File: src/rtl/register_sequencer.sv
`default_nettype none
// ============================================================================
// register_sequencer : fetch/decode/execute control sequencer for a small
//                      accumulator machine (register writes, C-bus, RAM strobes)
// Revision 1.0 - initial release
// ============================================================================
module register_sequencer #(
    parameter int OPW = 6,
    parameter int NWE = 5
) (
    input  logic           clk,
    input  logic           rst_n,
    input  logic [OPW-1:0] opcode,
    input  logic           z_flag,
    input  logic           mem_ready,
    output logic [NWE-1:0] we,
    output logic [2:0]     bus_sel,
    output logic           alu_add,
    output logic           dr_read,
    output logic           ram_read,
    output logic           ram_write,
    output logic           ld_ir,
    output logic           inc_pc,
    output logic           halted,
    output logic           illegal
);

    localparam logic [OPW-1:0] c_OP_NOP  = OPW'(6'h00);
    localparam logic [OPW-1:0] c_OP_MOV  = OPW'(6'h02);
    localparam logic [OPW-1:0] c_OP_ADD  = OPW'(6'h03);
    localparam logic [OPW-1:0] c_OP_LDM  = OPW'(6'h04);
    localparam logic [OPW-1:0] c_OP_STM  = OPW'(6'h05);
    localparam logic [OPW-1:0] c_OP_JMP  = OPW'(6'h06);
    localparam logic [OPW-1:0] c_OP_JMPZ = OPW'(6'h07);
    localparam logic [OPW-1:0] c_OP_HALT = OPW'(6'h3F);

    localparam int c_WE_AR = 0;
    localparam int c_WE_PC = 1;
    localparam int c_WE_DR = 2;
    localparam int c_WE_AC = 3;

    localparam logic [2:0] c_BUS_PC  = 3'd1;
    localparam logic [2:0] c_BUS_DR  = 3'd2;
    localparam logic [2:0] c_BUS_AC  = 3'd3;
    localparam logic [2:0] c_BUS_R   = 3'd4;
    localparam logic [2:0] c_BUS_ALU = 3'd5;

    typedef enum logic [2:0] {
        S_F1   = 3'd0,
        S_F2   = 3'd1,
        S_F3   = 3'd2,
        S_DEC  = 3'd3,
        S_X1   = 3'd4,
        S_X2   = 3'd5,
        S_X3   = 3'd6,
        S_HALT = 3'd7
    } state_t;

    // Which three-state execute flavour is running; latched in X1 because the
    // opcode is no longer trusted after that state.
    typedef enum logic [1:0] {
        K_NONE = 2'd0,
        K_LDM  = 2'd1,
        K_STM  = 2'd2,
        K_JMP  = 2'd3
    } kind_t;

    state_t      r_state;
    state_t      w_next;
    kind_t       r_kind;
    kind_t       w_kind_next;

    logic [4:0]  w_we;
    logic [2:0]  w_bus;
    logic        w_alu;
    logic        w_drr;
    logic        w_rr;
    logic        w_rw;
    logic        w_ldir;
    logic        w_inc;
    logic        w_halt;
    logic        w_ill;

    always_ff @(posedge clk or negedge rst_n) begin
        if (!rst_n) begin
            r_state <= S_F1;
            r_kind  <= K_NONE;
        end else begin
            r_state <= w_next;
            r_kind  <= w_kind_next;
        end
    end

    always_comb begin
        w_next      = r_state;
        w_kind_next = r_kind;
        w_we        = 5'b0;
        w_bus       = 3'd0;
        w_alu       = 1'b0;
        w_drr       = 1'b0;
        w_rr        = 1'b0;
        w_rw        = 1'b0;
        w_ldir      = 1'b0;
        w_inc       = 1'b0;
        w_halt      = 1'b0;
        w_ill       = 1'b0;

        case (r_state)
            S_F1: begin
                w_bus          = c_BUS_PC;
                w_we[c_WE_AR]  = 1'b1;
                w_next         = S_F2;
            end
            S_F2: begin
                w_rr = 1'b1;
                if (mem_ready) begin
                    w_drr         = 1'b1;
                    w_we[c_WE_DR] = 1'b1;
                    w_next        = S_F3;
                end
            end
            S_F3: begin
                w_ldir = 1'b1;
                w_inc  = 1'b1;
                w_next = S_DEC;
            end
            S_DEC: begin
                case (opcode)
                    c_OP_NOP:  w_next = S_F1;
                    c_OP_MOV, c_OP_ADD, c_OP_LDM,
                    c_OP_STM, c_OP_JMP, c_OP_JMPZ:
                               w_next = S_X1;
                    c_OP_HALT: w_next = S_HALT;
                    default: begin
                        w_ill  = 1'b1;
                        w_next = S_F1;
                    end
                endcase
            end
            S_X1: begin
                w_next      = S_F1;
                w_kind_next = K_NONE;
                case (opcode)
                    c_OP_MOV: begin
                        w_bus         = c_BUS_R;
                        w_we[c_WE_AC] = 1'b1;
                    end
                    c_OP_ADD: begin
                        w_bus         = c_BUS_ALU;
                        w_alu         = 1'b1;
                        w_we[c_WE_AC] = 1'b1;
                    end
                    c_OP_LDM: begin
                        w_bus         = c_BUS_PC;
                        w_we[c_WE_AR] = 1'b1;
                        w_kind_next   = K_LDM;
                        w_next        = S_X2;
                    end
                    c_OP_STM: begin
                        w_bus         = c_BUS_R;
                        w_we[c_WE_AR] = 1'b1;
                        w_kind_next   = K_STM;
                        w_next        = S_X2;
                    end
                    c_OP_JMP: begin
                        w_bus         = c_BUS_PC;
                        w_we[c_WE_AR] = 1'b1;
                        w_kind_next   = K_JMP;
                        w_next        = S_X2;
                    end
                    c_OP_JMPZ: begin
                        if (z_flag) begin
                            w_bus         = c_BUS_PC;
                            w_we[c_WE_AR] = 1'b1;
                            w_kind_next   = K_JMP;
                            w_next        = S_X2;
                        end else begin
                            w_inc = 1'b1;
                        end
                    end
                    default: w_next = S_F1;
                endcase
            end
            S_X2: begin
                case (r_kind)
                    K_LDM: begin
                        w_rr = 1'b1;
                        if (mem_ready) begin
                            w_drr         = 1'b1;
                            w_we[c_WE_DR] = 1'b1;
                            w_inc         = 1'b1;
                            w_next        = S_X3;
                        end
                    end
                    K_JMP: begin
                        w_rr = 1'b1;
                        if (mem_ready) begin
                            w_drr         = 1'b1;
                            w_we[c_WE_DR] = 1'b1;
                            w_next        = S_X3;
                        end
                    end
                    K_STM: begin
                        w_bus         = c_BUS_AC;
                        w_we[c_WE_DR] = 1'b1;
                        w_next        = S_X3;
                    end
                    default: w_next = S_F1;
                endcase
            end
            S_X3: begin
                case (r_kind)
                    K_LDM: begin
                        w_bus         = c_BUS_DR;
                        w_we[c_WE_AC] = 1'b1;
                        w_next        = S_F1;
                    end
                    K_JMP: begin
                        w_bus         = c_BUS_DR;
                        w_we[c_WE_PC] = 1'b1;
                        w_next        = S_F1;
                    end
                    K_STM: begin
                        w_rw = 1'b1;
                        if (mem_ready) begin
                            w_next = S_F1;
                        end
                    end
                    default: w_next = S_F1;
                endcase
            end
            S_HALT: begin
                w_halt = 1'b1;
            end
            default: w_next = S_F1;
        endcase
    end

    // Outputs are gated by rst_n directly so an asserted reset kills any strobe
    // within the same cycle, independent of the clock.
    assign bus_sel   = rst_n ? w_bus : 3'd0;
    assign alu_add   = w_alu  & rst_n;
    assign dr_read   = w_drr  & rst_n;
    assign ram_read  = w_rr   & rst_n;
    assign ram_write = w_rw   & rst_n;
    assign ld_ir     = w_ldir & rst_n;
    assign inc_pc    = w_inc  & rst_n;
    assign halted    = w_halt & rst_n;
    assign illegal   = w_ill  & rst_n;

    for (genvar gi = 0; gi < NWE; gi++) begin : g_we
        if (gi < 5) begin : g_used
            assign we[gi] = w_we[gi] & rst_n;
        end else begin : g_unused
            assign we[gi] = 1'b0;
        end
    end

endmodule
`default_nettype wire

File: config.mk
export PLATFORM = asap7
export DESIGN_NAME = register_sequencer
export DESIGN_NICKNAME = d
export VERILOG_FILES = /design/src/rtl/register_sequencer.sv
export SDC_FILE = /design/constraint.sdc
export NUM_CORES = 1
export LEC_CHECK = 0
export BUFFER_PORTS_ARGS = -buffer_cell BUFx2_ASAP7_75t_R
export CAP_MARGIN = 0
export CORE_MARGIN = 0.75
export CORE_UTILIZATION = 35
export CORNER = BC
export DETAILED_ROUTE_END_ITERATION = 8
export PLACE_DENSITY = 0.59
export SLEW_MARGIN = 20
export SYNTH_ARGS = -nofsm -noshare
export SYNTH_HDL_FRONTEND = slang
export SYNTH_SLANG_ARGS = --single-unit
File: constraint.sdc
# times in ps, capacitances in fF
create_clock -name clk -period 180 [get_ports clk]
set_clock_uncertainty 20 [all_clocks]
set_input_delay 0 -clock clk [delete_from_list [all_inputs] [get_ports clk]]
set_output_delay 0 -clock clk [all_outputs]
set_load 2 [all_outputs]
==> summary.md, run 1 <==
| Metric | Value |
|---|---|
| Row cnt | `19` |
| CTS tree | `done` |
| Number of vias per cell | `just under 6` |
| CP Capture Type | `output pin` |
| Gate Count Post-Synth | `88` |
| Synth top area cells | `DFFASRHQNx1 (19%), AND3x1 (6.9%), AO21x1 (6.0%)` |
| RSZ-0062 raised after global routing | `true` |
| Longest Clk Path Bufs | `2` |
| Pre-CTS setup slack | `4.952 ps` |
| Compound-cell area share of the yosys netlist | `26.79%` |
| DRC viols | `0` |
| Power share of the sequential group | `17.3%` |
| Largest family of logic cells by synthesized area | `simple AND/OR/NAND/NOR gates` |
| DRT Pass-1 Iters | `2` |
| Die X | `6.892 um` |
| Nets | `158` |
| Seq/Total Area, Yosys | `18.62%` |
| Fin cells | `around 190` |
| Post-placement cell count | `157` |
| Achievable Freq | `5229 MHz` |
| Worst slew pin tran | `between 50 and 60 ps` |
| Switching share of power | `41.49%` |
| Root Driver | `BUFx2` |
| Via count | `1102` |
| Clk pwr share | `between 9 and 10%` |
| Headroom to the max-slew limit | `a little over four fifths` |
| Die height | `6.892 um` |
| Worst Hold Slack | `1.324 ps` |
| Global Route Usage Sum | `7.082%` |
| M2 Wirelength | `95 um` |
| Synth warn | `1` |
| Buf/Inv on CP | `2` |
| Crit path kind | `flop to output pin` |
| Syn-to-layout area delta | `61.46%` |
| Xor/xnor share of the synthesized area | `0%` |
| Adder-cell share of the synthesized area | `0%` |
| Seq cells post-synth | `5` |
| Post-DRT Antenna Nets | `0` |
| First-pass GRT wire length | `roughly 450 um` |
| Largest net degree at the start of global routing | `16` |
| Clk sinks | `5` |
| Pwr dens | `29170 mW/mm^2` |
| Final period util | `106.2%` |
| Clock slew at reported path FFs | `9 ps` |
| Commonest cells after routing, fill and taps aside | `BUFx2 (33), BUFx3 (22), AND3x1 (8), INVx1 (7), AO21x1 (7)` |
| Util after Layout | `about three fifths` |
| Status | `complete, but fails checks` |
| Synth cell types | `33` |
| Core area | `27.43 um^2` |
| Die area | `47.50 um^2` |
| Htree depth | `1` |
| DP HPWL | `188.8 um` |
| Pint | `0.2804 mW` |
| Critical Path Max Stage Delay | `50 ps` |
| Critical Path Start Type | `flop` |
| Logic gate share of total power | `73.1%` |
| Clk Latency, worst-skew pair | `26 ps` |
| Vias in the first global route | `1082` |
| Minimum clock period | `between 150 and 200 ps` |
| Layout cell share with drive strength beyond 1 | `63.27%` |
| IO Pins | `26` |
| Count of final hold-check violations | `0` |
| Mean Syn Cell Area | `0.1156 um^2` |
| Diode count | `0` |
| WL M4 | `21 um` |
| Slowest-stage cell, CP | `DFFASRHQNx1` |
| Final worst slack | `-11.23 ps` |
| P_leak | `10.95 nW` |
| Final wirelength | `264 um` |
| CP Max Fanout | `4` |
| Final Max Slew Viols | `0` |
| Net Switching | `between 0.15 and 0.2 mW` |
| Most common cell after layout, fill and taps aside | `BUFx2` |
| Total power | `0.4793 mW` |
| Crit-path leading delay family | `flip-flops` |
| Fraction of the mapped netlist area in simple logic gates | `between 40% and 50%` |
| Worst Hold Class | `input port to flop` |
| Crit path DAT | `171 ps` |
| M3 wire len | `139 um` |
| Port Buffers | `24` |
| Failing checks | `setup timing` |
| Setup violations, final | `12` |
| Inserted Clock Buffers | `3` |
| Crit-path cells | `INVx4 > AND5x2 > AO21x1 > AO221x2 > BUFx3` |
| Initial Util | `between 30% and 40%` |
| Critical Path RT | `160 ps` |
| Gr ovfl total | `0` |
| DR WL/cell | `around 1.4 um` |
| DRT iter0 DRCs | `13` |
| Worst vdd ir | `13480 uV` |
| Max Cap Violations | `0` |
| Global placement routability congestion | `around 0.46` |
| Top cell type's share of synthesized area | `18.62%` |
| Mapped cell area | `10.18 um^2` |
| Cell taking the most area after synthesis | `DFFASRHQNx1` |
==> flip-flops by register name (all words and copies together), names as in the netlist <==
signal / flops
r_state: 3
r_kind: 2
==> cell families (layout without fill, tap and decap cells) <==
kind of cell,Yosys count,count (layout)
AOI/OAI and AO/OA,23,23
buffers and inverters,16,71
DFF,5,5
other,2,6
and+or+nand+nor,42,42
==> metrics by stage <==
step / area, um^2 / setup TNS, ps
floorplan: 10.35 / 0
global placement: 13.46 / 0
detailed placement: 13.46 / 0
CTS: 15.94 / -75.56
global route: 16.43 / -115.6
finish: 16.43 / -65.79
==> worst reg2reg max path, stage delays in order, from the launching register on <==
cell,delay [ps]
DFFASRHQNx1,45
BUFx2,22
BUFx3,16
OA211x2,27
AO222x2,31
OA22x2,19
==> power by group through the flow <==
stage | combinational (mW) | sequential [mW] | clock [mW]
6_report | 0.350 | 0.0827 | 0.0464
5_1_grt | 0.364 | 0.0838 | 0.0487
4_1_cts | 0.331 | 0.0828 | 0.0467
3_5_place_dp | 0.277 | 0.0826 | 0
3_3_place_gp | 0.278 | 0.0826 | 0
2_1_floorplan | 0.223 | 0.0793 | 0
==> worst paths after layout <==
path / slack (ps) / cells after the start / startpoint / end
min in group asynchronous: 12 / 5 / rst_n / r_kind[0]
setup reg to reg: -3 / 5 / r_state[1] / r_state[0]
setup / recovery: -11 / 5 / r_state[2] / bus_sel[0]
max in group asynchronous: 112 / 5 / rst_n / r_state[2]
hold reg to reg: 49 / 2 / r_kind[0] / r_kind[0]
hold / removal: 1 / 4 / opcode[0] / r_kind[1]
==> cell usage after synthesis (all sizes together) <==
library cell  number
OA22               1
OR4                1
NAND2              4
AO221              3
INV               10
OA21               5
AOI22              1
TIELO              1
AND4               8
AND5               4
OA211              2
AND2               6
NOR2               4
NOR3               1
OA31               1
DFFASRHQN          5
BUF                6
TIEHI              1
AO21               7
AND3               9
OR3                1
OR2                3
OAI21              2
OR5                1
AO222              1
==> layer usage <==
metal / track usage [%] / vias up / share of wire, %
M5: 2.054 / 0 / 2.7
M2: 14.74 / 579 / 36
M4: 2.159 / 16 / 8.0
M3: 15.28 / 69 / 53
M7: 0 / - / 0
M6: 0 / 0 / 0
M1: - / 438 / -
==> layout make-up <==
type	instances	area, um^2
sequential	5	1.895
tie	6	0.2624
timing repair buffer	57	4.913
inverter	10	0.5540
tap	38	1.108
clock buffer	4	0.2916
multi-input combinational	65	7.407
fill	150	10.99
==> repair_timing <==
item                       CTS  global route
hold endpoints to repair     9             0
pin swaps                    8             3
hold buffers                13             0
resized for setup           13             9
setup endpoints to repair   11            13
setup buffers                8             2
cloned                       1             0
No activity file was read; power rests on OpenSTA's default activity.
==> run 2: changes to the inputs <==
--- a/config.mk
+++ b/config.mk
@@ -7,11 +7,14 @@
 export LEC_CHECK = 0
 export BUFFER_PORTS_ARGS = -buffer_cell BUFx2_ASAP7_75t_R
 export CAP_MARGIN = 0
+export CELL_PAD_IN_SITES_DETAIL_PLACEMENT = 1
+export CELL_PAD_IN_SITES_GLOBAL_PLACEMENT = 2
 export CORE_MARGIN = 0.75
-export CORE_UTILIZATION = 35
+export CORE_UTILIZATION = 30
 export CORNER = BC
 export DETAILED_ROUTE_END_ITERATION = 8
-export PLACE_DENSITY = 0.59
+export HOLD_SLACK_MARGIN = 5.0
+export PLACE_DENSITY = 0.78
 export SLEW_MARGIN = 20
 export SYNTH_ARGS = -nofsm -noshare
 export SYNTH_HDL_FRONTEND = slang
==> run 2 against run 1 <==
Against the previous run:
- die area rose by 13%
- setup slack worse by 3.0 ps
- the run still ends with setup timing unresolved
- maximum frequency shrank 1.6%
- critical path type unchanged
- count of clock-buffer cells in the layout did not move
- first-iteration DRC count grew 92%
- sequential share of layout area shrank 0.49 points
- final cell count grew 5.4%
==> summary.md, run 2 (same netlist as run 1, synthesis figures left out) <==
| Metric | Value |
|---|---|
| Worst slew pin tran | `41.25 ps (-10.53 ps)` |
| Status | `complete, but fails checks` |
| CP Capture Type | `output pin` |
| Final wirelength | `311 um (+18%)` |
| WL M4 | `15 um (-29%)` |
| Largest net degree at the start of global routing | `16 (unchanged)` |
| Initial Util | `31.06% (-6.0 points)` |
| Max reg flops | `3 (unchanged)` |
| Syn-to-layout area delta | `68.62%` |
| Largest regs | `r_state: 3 flops, r_kind: 2 flops` |
| Setup violations, final | `11 (-1)` |
| Worst vdd ir | `11810 uV (-12%)` |
| Post-DRT Antenna Nets | `0 (unchanged)` |
| Diode count | `0 (unchanged)` |
| Crit-path cells | `INVx4 > BUFx6f > AND4x2 > AO21x1 > OA21x2 > BUFx3` |
| Clk sinks | `5 (unchanged)` |
| Minimum clock period | `194.3 ps (+3.047 ps)` |
| Setup_tns | `-93.60 ps (-27.81 ps)` |
| CTS tree | `done` |
| Buf/Inv on CP | `3 (+1)` |
| DR WL/cell | `1.595 um (+12%)` |
| Layout cell share with drive strength beyond 1 | `64.71% (+1.4 points)` |
| Pwr dens | `30620 mW/mm^2 (+5.0%)` |
| Max Cap Violations | `0 (unchanged)` |
| Achievable Freq | `5147 MHz (-1.6%)` |
| Htree depth | `1 (unchanged)` |
| Gr ovfl total | `0 (unchanged)` |
| Nets | `164 (+3.8%)` |
| Fin cells | `195 (+5.4%)` |
| DRT Pass-1 Iters | `4 (+2)` |
| Vias in the first global route | `1127 (+4.2%)` |
| Post-placement cell count | `160 (+1.9%)` |
| Final Max Slew Viols | `0 (unchanged)` |
| Die X | `7.324 um (+6.3%)` |
| M2 Wirelength | `110 um (+16%)` |
| DP Area | `13.54 um^2 (+0.65%)` |
| Critical Path RT | `160 ps (about the same)` |
| Final period util | `107.9% (+1.7 points)` |
| Failing checks | `setup timing` |
| Core area | `32.76 um^2 (+19%)` |
| Worst Hold Class | `input port to flop` |
| Critical Path Start Type | `flop` |
| Inserted Clock Buffers | `3 (unchanged)` |
| P_leak | `11.26 nW (+2.8%)` |
| First-pass GRT wire length | `481 um (+5.9%)` |
| Number of vias per cell | `5.749 (-3.5%)` |
| Die height | `7.324 um (+6.3%)` |
| Largest Register | `r_state` |
| Most common cell after layout, fill and taps aside | `BUFx2` |
| DP HPWL | `208.6 um (+10%)` |
| Crit path kind | `flop to output pin` |
| RSZ-0062 raised after global routing | `true` |
| Final instance area | `17.16 um^2 (+4.4%)` |
| Via count | `1121 (+1.7%)` |
| Clock slew at reported path FFs | `9 ps (about the same)` |
| Crit path DAT | `174 ps (+3 ps)` |
| Row cnt | `21 (+2)` |
| Root Driver | `BUFx2` |
| IO Pins | `26 (unchanged)` |
| Die area | `53.64 um^2 (+13%)` |
| Slowest-stage cell, CP | `DFFASRHQNx1` |
| Count of final hold-check violations | `0 (unchanged)` |
| Fill cell count | `267 (+78%)` |
| Critical Path Max Stage Delay | `50 ps (about the same)` |
| Global Route Usage Sum | `7.261% (+0.18 points)` |
| Global placement routability congestion | `0.4618 (-0.56%)` |
| Longest Clk Path Bufs | `2 (unchanged)` |
| DRT iter0 DRCs | `25 (+12)` |
| CP Max Fanout | `5 (+1)` |
| DRC viols | `0 (unchanged)` |
| Headroom to the max-slew limit | `87.11% (+3.3 points)` |
| Crit-path leading delay family | `flip-flops` |
| Commonest cells after routing, fill and taps aside | `BUFx2 (34), BUFx3 (26), AND3x1 (8), INVx1 (7), AO21x1 (7)` |
| M3 wire len | `173 um (+24%)` |
| Final worst slack | `-14.27 ps (-3.047 ps)` |
| Clk Latency, worst-skew pair | `26 ps (about the same)` |
| Port Buffers | `24 (unchanged)` |
[run 2: stage by stage]
step,power [mW],worst slack [ps],hold slack [ps],utilization (%)
floorplan,0.3023,6.115,-36.90,-
global placement,0.3635,9.217,-15.23,41.34
detailed placement,0.3661,8.320,-14.23,41.34
CTS,0.4693,-11.95,6.492,49.00
global route,0.5472,-19.39,9.568,52.38
finish,0.5254,-14.27,8.923,52.38
[run 2: cell type report]
cell class	instances	area [um^2]	area share, %
sequential	5	1.895	11.05
multi-input combinational	65	7.465	43.50
tap	42	1.225	7.137
timing repair buffer	63	5.453	31.78
tie	6	0.2624	1.529
clock buffer	4	0.2916	1.699
inverter	10	0.5686	3.314
[run 2: worst paths after layout]
check	start	endpoint	slack, ps	cells past startpoint
hold / removal	z_flag	r_kind[1]	9	5
setup / recovery	r_state[2]	inc_pc	-14	6
hold reg to reg	r_kind[0]	r_kind[0]	43	2
max in group asynchronous	rst_n	r_state[0]	110	5
min in group asynchronous	rst_n	r_state[1]	13	5
setup reg to reg	r_state[2]	r_state[1]	-9	7
[run 2: layer usage]
metal / vias to the layer above / share of wire [%] / GRT usage, %
M1: 450 / - / -
M2: 606 / 35 / 14.68
M3: 47 / 56 / 16.64
M4: 18 / 4.8 / 1.379
M5: 0 / 3.5 / 2.385
M6: 0 / 0 / 0
M7: - / 0 / 0
[run 2: what timing repair did]
item | CTS | global route
setup buffers | 9 | 7
hold buffers | 15 | 0
pin swaps | 9 | 10
setup endpoints to repair | 11 | 14
resized for setup | 8 | 16
cloned | 0 | 0
endpoints found under the hold margin | 10 | 0
[run 2: worst register-to-register path: stages (launching register included)]
cell	delay [ps]
DFFASRHQNx1	49
INVx4	11
BUFx6f	16
BUFx3	13
BUFx4f	12
OR4x2	30
OA21x2	14
AOI22x1	10
[run 2: power breakdown]
part / leakage [nW] / internal (mW) / switching (mW)
clock network: 0.174 / 0.0291 / 0.0178
logic: 10.5 / 0.223 / 0.177
registers: 0.565 / 0.0613 / 0.0166
total: 11.3 / 0.313 / 0.212
